`config.mk`:
```
export PLATFORM = asap7
export DESIGN_NAME = sp_if_ddr_access_fac05
export DESIGN_NICKNAME = d
export VERILOG_FILES = /design/src/rtl/sp_if_ddr_access_fac05.sv
export SDC_FILE = /design/constraint.sdc
export NUM_CORES = 1
export LEC_CHECK = 0
export BUFFER_PORTS_ARGS = -buffer_cell BUFx2_ASAP7_75t_R
export CAP_MARGIN = 20
export CORE_AREA = 1 1 20.5 20.7
export CORNER = BC
export CTS_BUF_LIST = BUFx8_ASAP7_75t_R
export DETAILED_ROUTE_END_ITERATION = 7
export DIE_AREA = 0 0 21.5 21.7
export GPL_TIMING_DRIVEN = 0
export PLACE_DENSITY = 0.86
export SLEW_MARGIN = 20
export SYNTH_ARGS = -nofsm -noshare
export SYNTH_HDL_FRONTEND = slang
export SYNTH_SLANG_ARGS = --single-unit
```
`constraint.sdc`:
```
# times in ps, capacitances in fF
create_clock -name i_clk156m -period 807 [get_ports i_clk156m]
set_clock_uncertainty 20 [all_clocks]
set_input_delay 0 -clock i_clk156m [delete_from_list [all_inputs] [get_ports i_clk156m]]
set_output_delay 0 -clock i_clk156m [all_outputs]
set_load 3 [all_outputs]
```
`src/rtl/sp_if_ddr_access_fac05.sv`:
```
// sp_if_ddr_access_fac05: runs one latched DDR command as Avalon-MM bursts between DDR and the Rx/Tx FIFOs.
module sp_if_ddr_access_fac05 #(
  parameter int          BURST_MAX   = 64,
  parameter logic [26:0] AREA_STRIDE = 27'h0400000
) (
  input  logic         i_clk156m,
  input  logic         i_arst,
  input  logic         i_ddr_start,
  input  logic         i_ddr_wxr,
  input  logic [3:0]   i_ddr_area,
  input  logic [26:0]  i_ddr_addr,
  input  logic [31:0]  i_ddr_size,
  output logic         o_ddr_endp,
  output logic         o_busy,
  output logic [26:0]  o_avm_address,
  output logic         o_avm_read,
  output logic         o_avm_write,
  output logic [6:0]   o_avm_burstcount,
  output logic [127:0] o_avm_writedata,
  input  logic         i_avm_waitrequest,
  input  logic [127:0] i_avm_readdata,
  input  logic         i_avm_readdatavalid,
  input  logic [127:0] i_txbuf_data,
  input  logic         i_txbuf_empty,
  output logic         o_txbuf_rdack,
  output logic [127:0] o_rxfifo_wdata,
  output logic         o_rxfifo_wr,
  input  logic         i_rxfifo_afull
);
  typedef enum logic [2:0] {IDLE, LATCH, RD_CMD, RD_DATA, WR, DONE} state_t;
  state_t state_q, state_d;
  logic         start_q, start_d1_q, pend_q, rx_wr_q;
  logic [26:0]  addr_q, base;
  logic [27:0]  rem_q, blen, rem_next;
  logic [6:0]   cnt_q;
  logic [127:0] rx_data_q;
  logic         trig, rd_acc, wr_acc, rd_beat, beat, last_beat;
  logic [3:0]   unused_size;
  assign unused_size = i_ddr_size[3:0];
  // start is registered once before edge detection, so a zero-size command ends 3 cycles after its edge
  assign trig      = start_q & ~start_d1_q;
  assign base      = i_ddr_area <= 4'd3 ? 27'(i_ddr_area[1:0]) * AREA_STRIDE : '0;
  assign blen      = rem_q < 28'(BURST_MAX) ? rem_q : 28'(BURST_MAX);
  assign rem_next  = rem_q - blen;
  assign rd_acc    = o_avm_read & ~i_avm_waitrequest;
  assign wr_acc    = o_avm_write & ~i_avm_waitrequest;
  assign rd_beat   = state_q == RD_DATA & i_avm_readdatavalid;
  assign beat      = rd_beat | wr_acc;
  assign last_beat = cnt_q + 7'd1 == blen[6:0];
  always_ff @(posedge i_clk156m or posedge i_arst)
    if (i_arst) state_q <= IDLE;
    else        state_q <= state_d;
  always_comb begin
    state_d = state_q;
    unique case (state_q)
      IDLE:    state_d = trig ? LATCH : IDLE;
      LATCH:   state_d = i_ddr_size[31:4] == '0 ? DONE : i_ddr_wxr ? WR : RD_CMD;
      RD_CMD:  state_d = rd_acc ? RD_DATA : RD_CMD;
      RD_DATA: state_d = rd_beat && last_beat ? (rem_next == '0 ? DONE : RD_CMD) : RD_DATA;
      WR:      state_d = wr_acc && last_beat ? (rem_next == '0 ? DONE : WR) : WR;
      DONE:    state_d = IDLE;
      default: state_d = IDLE;
    endcase
  end
  // a read request already on the bus stays up even if afull rises while it waits
  always_comb begin
    o_avm_read       = state_q == RD_CMD && (!i_rxfifo_afull || pend_q);
    o_avm_write      = state_q == WR && !i_txbuf_empty;
    o_avm_address    = o_avm_read || o_avm_write ? addr_q : '0;
    o_avm_burstcount = o_avm_read || o_avm_write ? blen[6:0] : '0;
    o_avm_writedata  = o_avm_write ? i_txbuf_data : '0;
    o_txbuf_rdack    = wr_acc;
    o_ddr_endp       = state_q == DONE;
    o_busy           = state_q != IDLE;
    o_rxfifo_wr      = rx_wr_q;
    o_rxfifo_wdata   = rx_data_q;
  end
  always_ff @(posedge i_clk156m or posedge i_arst)
    if (i_arst) begin
      start_q    <= 1'b0;
      start_d1_q <= 1'b0;
      pend_q     <= 1'b0;
      rx_wr_q    <= 1'b0;
      rx_data_q  <= '0;
      addr_q     <= '0;
      rem_q      <= '0;
      cnt_q      <= '0;
    end else begin
      start_q    <= i_ddr_start;
      start_d1_q <= start_q;
      pend_q     <= o_avm_read & i_avm_waitrequest;
      rx_wr_q    <= rd_beat;
      if (rd_beat) rx_data_q <= i_avm_readdata;
      if (state_q == LATCH) begin
        addr_q <= i_ddr_addr + base;
        rem_q  <= {i_ddr_size[31:4]};
        cnt_q  <= '0;
      end else if (beat) begin
        cnt_q <= last_beat ? 7'd0 : cnt_q + 7'd1;
        if (last_beat) begin
          addr_q <= addr_q + blen[26:0];
          rem_q  <= rem_next;
        end
      end
    end
endmodule

```
==> impl_metrics.ini, run 1 <==
[run_status]
status = finished, violations left
violations = hold timing

[floorplan]
die_y_um = 21.70
initial_core_util_pct = 47.37
die_area_um2 = 466.6
rows = 72
coreArea_um2 = 377.9
chipWidth_um = 21.50
ioPinCount = 623

[grt]
overflow = 0
grt_max_degree = 48
track_usage_pct = 22.66
grt_pass1_vias = 19170
grt_pass1_wl_um = 12580

[sta]
finalCriticalPeriod_ps = 491.2
slew_headroom_pct = 53.83
finalHoldViolations = 1
drv_slew = 0
setup_viol = 0
setup_tns_ps = 0
timing.fmax_ghz = 2.036
whs_ps = -0.3360
max_slew.worst_pin.slew_ps = 147.7
rsz0062_at_grt = no
fin_crit_sh_pct = 60.86

[finish]
final_cells = 3264
nFillCells = 1125
nets = 3436
drive_gt1_share_pct = 66.12
utilization_pct = 82.09
insertedDiodeCount = 0
area_growth_pct = 73.28

[yosys]
syn_avg_cell_area_um2 = 0.1322
synthTopCellsByCount = DFFASRHQNx1 (197), INVx1 (192), AO21x1 (173), AND2x2 (159), OA21x2 (159)
synthSimpleGateAreaFrac_pct = 18.06
yosysTopAreaCell = DFFASRHQNx1
synth-compound-area-share_pct = 27.08
ys_ff_latch = 197
synth.top_cells.by_area = DFFASRHQNx1 (42%), OA21x2 (9.1%), AO21x1 (8.5%)
syn-instance-count = 1354
synth_cell_types = 43
ys.flop_type = DFFASRHQNx1
netlist_area_um2 = 179.0
yosys_warnings = 1
yosysSeqAreaShare_pct = 41.71
synth_top_area_share_pct = 41.71
synth_comb_area_leader = compound AO/OA/AOI/OAI gates
synthAdderAreaFrac_pct = 0.6678
async_reset_ff_share_pct = 100.0
yosysMostFrequentCell = DFFASRHQNx1
synth-xor-area-share_pct = 3.152

[detailed_routing]
first_pass_iters = 4
vias = 25800
dr_wl_m4_um = 2233
wl_m2_um = 2211
drc_errors = 0
ant_nets = 0
routed_via_density = 7.903
drt_iter0_markers = 704
routedWlPerCell_um = 3.525
finalWirelength_um = 11510
wl_m3_um = 5035

[power_and_ir_drop]
finalPower_uw = 1329
leakage_uw = 0.1844
power_density_nw_per_um2 = 4285
peakVddDrop_mv = 2.669

[setup_path]
start_kind = flip-flop
worstSetupStartpoint = rem_q[12]
worstPathArrival_ps = 509
r2r_start = rem_q[12]
worst-path-max-fanout = 10
path_class = flip-flop to flip-flop
end_kind = flip-flop
cp_data_required_time_ps = 825

[worst_hold_path]
worstHoldStart = i_avm_readdata[14]
hp-class = input pin to flip-flop

[cts]
clock_path_buffers = 2
clk_pin_slew_ps = 21
numCtsBuffers = 17
cts_tree = built
post-cts-setup-buffers = 0
cts_root_buf = BUFx8
clock_latency_ps = 53
clock_sinks = 197
htreeDepth = 4

[placement]
placedCellCount = 2316
place_hpwl_um = 6068
gp_congestion = 0.6763
port_buffers = 618

[job]
maxCapViolCount = 0
[power breakdown]
part / internal (uW) / leakage [uW] / switching, uW
sequential: 386 / 0.0238 / 35.9
clock: 123 / 0.00392 / 163
combinational: 298 / 0.157 / 324
[final cells by class]
cell class                      instances  area, um2  share of cell area [%]
Timing Repair Buffer                 1538      113.1                   36.46
Multi-Input combinational cell        862      87.66                   28.26
Sequential cell                       197      74.68                   24.07
Tie cell                              197      8.617                   2.778
Inverter                              192      8.427                   2.717
Buffer                                102      8.252                   2.660
Tap cell                              144      4.199                   1.354
Clock buffer                           20      3.499                   1.128
Clock inverter                         12      1.779                  0.5734
[sequential cells by signal (all words and copies together), names as in the netlist]
register,count
o_rxfifo_wdata,128
start_q,1
addr_q,27
cnt_q,7
start_d1_q,1
o_rxfifo_wr,1
rem_q,28
pend_q,1
state_q,3
[stage by stage]
stage / worst slack, ps / cell area [um2] / hold slack (ps)
global placement: 292.0 / 236.9 / -18.77
global route: 308.4 / 310.2 / -1.716
CTS: 327.0 / 277.8 / -51.31
floorplan: 386.0 / 187.6 / -29.97
detailed placement: 356.6 / 238.2 / -18.78
finish: 315.8 / 310.2 / -0.3360
[logic make-up (layout without fill, tap and decap cells)]
kind of cell,after synthesis,count (layout)
XOR/XNOR,35,35
flip-flops,197,197
buffers and inverters,294,1864
AND/OR/NAND/NOR,356,356
other,1,197
AO/OA/AOI/OAI,463,463
adder cells (fa/ha/maj),8,8
[final timing paths]
kind / endpoint / depth (start not counted) / slack, ps
worst max register to register: addr_q[21] / 18 / 316
max in group asynchronous: addr_q[26] / 9 / 675
min in group asynchronous: o_rxfifo_wdata[16] / 8 / 6
worst min register to register: start_d1_q / 1 / 21
worst max-delay path: addr_q[21] / 18 / 316
worst min-delay path: o_rxfifo_wdata[14] / 7 / -0.3
[routing by layer]
layer / vias to the layer above / part of all wire (%) / GRT usage [%]
M6: 34 / 1.1 / 1.069
M1: 7825 / - / -
M5: 142 / 16 / 14.97
M2: 12040 / 19 / 40.10
M4: 1496 / 19 / 12.13
M7: - / 0.83 / 1.357
M3: 4263 / 44 / 43.76
[layout by cell type, fill, tap and decap left out, types with 3 or more instances in the layout]
cell type / netlist / final
BUFx16f: 0 / 4
AO21x1: 173 / 173
INVx1: 192 / 193
OA211x2: 9 / 9
OAI21x1: 14 / 14
AND3x1: 41 / 41
AND2x2: 159 / 159
BUFx6f: 5 / 5
BUFx8: 0 / 20
BUFx2: 86 / 1620
AND5x1: 12 / 12
AOI21x1: 26 / 26
NAND2x1: 33 / 33
AO221x1: 3 / 3
MAJx2: 6 / 6
OAI22x1: 17 / 17
OR2x2: 10 / 10
TIEHIx1: 1 / 197
OR4x1: 8 / 8
BUFx4f: 4 / 4
OR3x1: 15 / 15
INVx5: 0 / 4
INVx4: 0 / 3
OR5x1: 5 / 5
DFFASRHQNx1: 197 / 197
XNOR2x2: 23 / 23
AO22x1: 11 / 11
AO21x2: 8 / 8
AND4x1: 18 / 18
OA21x2: 159 / 159
AO32x1: 20 / 20
NOR2x1: 50 / 50
BUFx3: 6 / 6
XOR2x2: 10 / 10
AOI22x1: 8 / 8
AOI211x1: 9 / 9
[worst max-delay path, stage by stage, from the launching register on]
cell and delay, ps:
DFFASRHQNx1 55, AND4x2 39, AND4x1 24, BUFx3 20
BUFx2 29, AND3x1 29, AND2x2 20, FAx1 24
AO221x1 30, OAI21x1 6, AO33x2 28, OA21x2 19
OA211x2 23, BUFx2 26, AND4x1 30, AOI22x1 10
BUFx2 17, OAI22x1 9, BUFx2 15
[timing repair]
action	in CTS	in global routing
gates resized for setup	0	0
hold buffers	471	445
endpoints found under the hold margin	304	189
Power figures use the tool's default switching activity.
==> run 2, diff against run 1 <==
- CORE_AREA: 1 1 20.5 20.7 -> not set
- CORE_UTILIZATION: not set -> 46
- DIE_AREA: 0 0 21.5 21.7 -> not set
- PLACE_DENSITY: 0.86 -> 0.87
- clock period: 807 -> 411 ps (I/O delays scaled with it)
==> run 2 against run 1 <==
  * The run ends with hold timing, setup timing unresolved
  * Critical path depth decreased by 1
  * Combinational power increased by 99%
  * Clock power increased by 120%
  * Cell count increased by 2.3%
  * Clock-buffer cell count decreased by 3
  * First-iteration DRC count increased by 21%
  * Utilization increased by 1.4 points
  * Highest routed layer unchanged
  * Total power increased by 100%
  * Fmax increased by 19%
==> impl_metrics.ini, run 2 (synthesis results as in run 1) <==
[run_status]
status = finished, violations left
violations = hold timing, setup timing

[cts]
cts_tree = built
htreeDepth = 4
cts_root_buf = BUFx8
clock_latency_ps = 55
clk_pin_slew_ps = 30
numCtsBuffers = 17
clock_sinks = 197
clock_path_buffers = 2

[finish]
largest_reg_flops = 128
layout_commonest_cell = BUFx2
insertedDiodeCount = 0
utilization_pct = 83.49
area_growth_pct = 78.19
nFillCells = 1143
drive_gt1_share_pct = 67.08
final_cell_mix = BUFx2 (1,668), DFFASRHQNx1 (197), TIEHIx1 (197), INVx1 (191), AO21x1 (173)
nets = 3512

[setup_path]
path_class = flip-flop to flip-flop
cp_data_required_time_ps = 429
end_kind = flip-flop
worstPathArrival_ps = 430
r2r_slack_ps = -1
r2r_start = rem_q[16]
worst-path-max-fanout = 10
worstSetupStartpoint = rem_q[16]
start_kind = flip-flop

[power_and_ir_drop]
pwr-share-seq_pct = 30.8
p_sw_uw = 1095
pwr-share-clk_pct = 23.0
power_density_nw_per_um2 = 8421
p_sw_share_pct = 40.75
comb_power_share_pct = 46.2
p_int_uw = 1591
leakage_uw = 0.1905
peakVddDrop_mv = 4.249

[job]
maxCapViolCount = 0

[sta]
timing.fmax_ghz = 2.427
setup_viol = 1
max_slew.worst_pin.slew_ps = 134.3
setup_tns_ps = -1.106
drv_slew = 0
fin_crit_sh_pct = 100.3
slew_headroom_pct = 58.03
finalCriticalPeriod_ps = 412.1
finalHoldViolations = 2
setup_ws_ps = -1.106
whs_ps = -1.109

[placement]
gp_congestion = 0.7757
place_hpwl_um = 5396
port_buffers = 618

[grt]
grt_pass1_vias = 19350
grt_pass1_wl_um = 12370
use_m2_pct = 39.88
track_usage_pct = 21.54
grtUsagem3_pct = 41.72
m4_usage_pct = 11.99
busiest_layer = M3
overflow = 0
grt_max_degree = 48

[floorplan]
initial_core_util_pct = 46.85
ioPinCount = 623
die_area_um2 = 472.1
coreArea_um2 = 382.1
chipWidth_um = 21.73
die_y_um = 21.73
rows = 72

[detailed_routing]
routed_via_density = 7.966
dr_wl_m4_um = 2296
vias = 26610
wl_m3_um = 5075
ant_nets = 0
drt_iter0_markers = 853
routedWlPerCell_um = 3.463
drc_errors = 0
wl_m2_um = 2309
first_pass_iters = 4
finalWirelength_um = 11570

[worst_hold_path]
worstHoldStart = i_avm_readdata[125]
hp-class = input pin to flip-flop
[run 2: changes by cell type in the layout (fill, tap and decap cells not counted), moves of 3 or more]
| cell | delta |
|---|---|
| INVx5 | -3 |
| INVx4 | -3 |
| BUFx2 | +48 |
| CKINVDCx8 | +5 |
| CKINVDCx10 | +3 |
| BUFx8 | -3 |
| BUFx6f | +5 |
| BUFx3 | +24 |
[run 2: final cells by class]
class / count / area, um2 / share of cell area (%)
buffer: 102 / 8.631 / 2.706
multi-input combinational: 862 / 87.70 / 27.49
tie: 197 / 8.617 / 2.701
tap: 144 / 4.199 / 1.316
timing repair buffer: 1614 / 119.1 / 37.33
sequential: 197 / 74.68 / 23.41
inverter: 192 / 8.427 / 2.642
clock buffer: 17 / 2.974 / 0.9324
clock inverter: 15 / 4.695 / 1.472
[run 2: what timing repair did]
item	in CTS	in global routing
endpoints found under the setup margin	10	9
setup buffers	12	14
hold buffers	476	490
resized for setup	9	1
pin swaps	4	4
hold endpoints to repair	301	189
[run 2: path summary, 6_finish.rpt]
kind                                             to  cells after the start
min in group asynchronous        o_rxfifo_wdata[15]                      7
worst max-delay path                     addr_q[21]                     17
worst max register to register           addr_q[21]                     17
worst min register to register           start_d1_q                      1
worst min-delay path            o_rxfifo_wdata[125]                      7
max in group asynchronous                  rem_q[8]                     10
[run 2: worst max-delay path: stages, from the launching register on]
cell and delay [ps]:
DFFASRHQNx1 47, BUFx6f 16, AND3x4 18, AND4x1 23, BUFx6f 15, BUFx12f 14, AND3x2 24, AND2x2 18
FAx1 23, AO221x1 31, OAI21x1 6, AO33x2 26, OA21x2 18, OA211x2 23, BUFx6f 17, AND4x1 26
AOI22x1 11, OAI22x1 12
[run 2: metal layers]
metal,up-vias,part of all wire [%]
M3,4569,44
M4,1462,20
M5,162,14
M6,57,1.1
M7,-,1.2
M1,7976,-
M2,12380,20
[run 2: metrics by stage]
| stage | setup slack [ps] | total power (uW) | cells | cell area, um2 |
|---|---|---|---|---|
| 3_5_place_dp | -25.35 | 1653 | 2316 | 238.2 |
| 4_1_cts | 0.06201 | 2392 | 2836 | 282.0 |
| 2_1_floorplan | 1.284 | 1396 | 1550 | 187.7 |
| 5_1_grt | -7.432 | 2688 | 3340 | 319.0 |
| 6_report | -1.106 | 2686 | 3340 | 319.0 |
| 3_3_place_gp | -107.2 | 1652 | 2312 | 236.9 |
[run 2: power groups by stage]
| stage | logic, uW | registers [uW] | clock network, uW |
|---|---|---|---|
| 2_1_floorplan | 568 | 828 | 0 |
| 3_3_place_gp | 816 | 836 | 0 |
| 3_5_place_dp | 832 | 821 | 0 |
| 4_1_cts | 1000 | 804 | 586 |
| 5_1_grt | 1240 | 827 | 625 |
| 6_report | 1240 | 828 | 617 |
==> run 3, diff against run 2 <==
- CELL_PAD_IN_SITES_DETAIL_PLACEMENT: not set -> 0
- CELL_PAD_IN_SITES_GLOBAL_PLACEMENT: not set -> 1
- CORE_UTILIZATION: 46 -> 34
- GPL_TIMING_DRIVEN: 0 -> not set
- PLACE_DENSITY: 0.87 -> 0.86
==> run 3 against run 2 <==
  * The flow finishes with violations (hold timing, slew limit)
  * Design area down 1.4%
  * Total power down 6.9%
  * Global-route usage down 9.2 points
  * Cell count down 0.21%
  * Utilization down 23 points
  * Fmax up 2.3%
  * First-iteration DRC count down 36%
  * Highest routed layer unchanged
  * Register-to-register slack better by 9 ps
  * Worst setup slack better by 9.2 ps
  * Routed wire length down 27%
  * Via count down 13%
  * Flip-flop and latch count unchanged
==> impl_metrics.ini, run 3 (synthesis results as in run 1) <==
[sta]
whs_ps = -23.99
max_slew.worst_pin.slew_ps = 356.2
setup_viol = 0
setup_tns_ps = 0
setup_ws_ps = 8.080
finalCriticalPeriod_ps = 402.9
drv_slew = 50
timing.fmax_ghz = 2.482
finalHoldViolations = 10
fin_crit_sh_pct = 98.03
slew_headroom_pct = -11.32

[setup_path]
cp.depth = 11
worstPathArrival_ps = 422
worst-path-max-fanout = 28
rr_endpoint = addr_q[9]
crit_chain = AND4x2, AND4x1, BUFx3, AND2x2, AOI211x1, AO21x1, AO32x2, BUFx6f, OA21x2, OAI22x1, BUFx2
path_class = flip-flop to flip-flop
r2r_cells = 11
cp_data_required_time_ps = 430
end_kind = flip-flop
r2r_slack_ps = 8
r2r_start = rem_q[12]
slowest_delay_ps = 48
path_buf_inv = 3
start_kind = flip-flop
cp_top_family = compound AO/OA/AOI/OAI gates
cp_slowest_cell = AO32x2

[placement]
placedCellCount = 2278
place_ws_ps = 20.78
place_hpwl_um = 4652
gp_congestion = 0.7416
port_buffers = 618

[floorplan]
die_area_um2 = 622.3
rows = 84
initial_core_util_pct = 34.48
ioPinCount = 623
coreArea_um2 = 519.3
chipWidth_um = 24.95
die_y_um = 24.95

[finish]
insertedDiodeCount = 0
layout_commonest_cell = BUFx2
utilization_pct = 60.58
area_growth_pct = 75.71
final_cell_mix = BUFx2 (1,639), DFFASRHQNx1 (197), TIEHIx1 (197), INVx1 (193), AO21x1 (173)
largest_reg_flops = 128
final_cells = 3333
drive_gt1_share_pct = 66.73
nFillCells = 2078
nets = 3481

[detailed_routing]
drt_iter0_markers = 548
first_pass_iters = 4
routedWlPerCell_um = 2.543
drc_errors = 0
vias = 23060
ant_nets = 0
finalWirelength_um = 8475
routed_via_density = 6.918

[worst_hold_path]
worstHoldStart = i_ddr_addr[18]
holdPathEnd = addr_q[18]
hp-class = input pin to flip-flop
holdPathStages = 5

[cts]
cts_root_buf = BUFx8
numCtsBuffers = 17
cts_tree = built
clk_pin_slew_ps = 15
clock_path_buffers = 2
clock_latency_ps = 54
htreeDepth = 4
post_cts_resized = 0
clock_sinks = 197

[grt]
track_usage_pct = 12.38
grt_pass1_wl_um = 9684
grt_pass1_vias = 17580
grt_max_degree = 130
overflow = 0

[power_and_ir_drop]
power_density_nw_per_um2 = 7951
finalPower_uw = 2501
leakage_uw = 0.1857
peakVddDrop_mv = 3.539

[job]
maxCapViolCount = 0

[run_status]
status = finished, violations left
violations = hold timing, slew limit
run 3: what timing repair did:
action                                  CTS  global route
hold endpoints to repair                316           188
setup buffers                             0             1
hold buffers                            465           556
endpoints found under the setup margin    0             1
run 3: cell type report:
cell class,instances,area (um2),area share (%)
Clock inverter,14,2.362,0.7509
Tie cell,197,8.617,2.739
Sequential cell,197,74.68,23.74
Clock buffer,18,3.149,1.001
Timing Repair Buffer,1685,124.7,39.63
Tap cell,168,4.899,1.557
Multi-Input combinational cell,862,87.76,27.90
Inverter,192,8.427,2.679
run 3: report_power, final:
group	internal (uW)	total, uW	switching (uW)
Combinational	593	1150	558
Sequential	760	820	60.4
Clock	224	530	306
Total	1580	2500	924
run 3: how the worst max path moves through the flow:
stage	start	to	slack (ps)
global route	rem_q[12]	addr_q[9]	-2
finish	rem_q[12]	addr_q[9]	8
global placement	rem_q[14]	addr_q[20]	25
floorplan	rem_q[12]	addr_q[21]	1
CTS	rem_q[12]	addr_q[21]	13
detailed placement	rem_q[12]	addr_q[20]	21
run 3: routing by layer:
layer	vias up	GRT usage [%]	wire length [um]
M1	7914	-	-
M2	11610	27.19	2329
M3	2946	23.11	4001
M4	572	5.733	1573
M5	10	5.110	558
M6	2	0.02023	4
M7	-	0.06313	7
run 3: per-stage QoR:
step / cell area [um2] / hold WS, ps
floorplan: 187.7 / -29.97
global placement: 233.6 / -18.17
detailed placement: 234.2 / -18.24
CTS: 273.6 / -52.59
global route: 314.6 / -26.73
finish: 314.6 / -23.99
run 3: tightest hold or removal path, stage by stage:
cell and delay, ps:
BUFx2 10, BUFx2 12, BUFx2 12, AO32x1 13, AO21x1 13
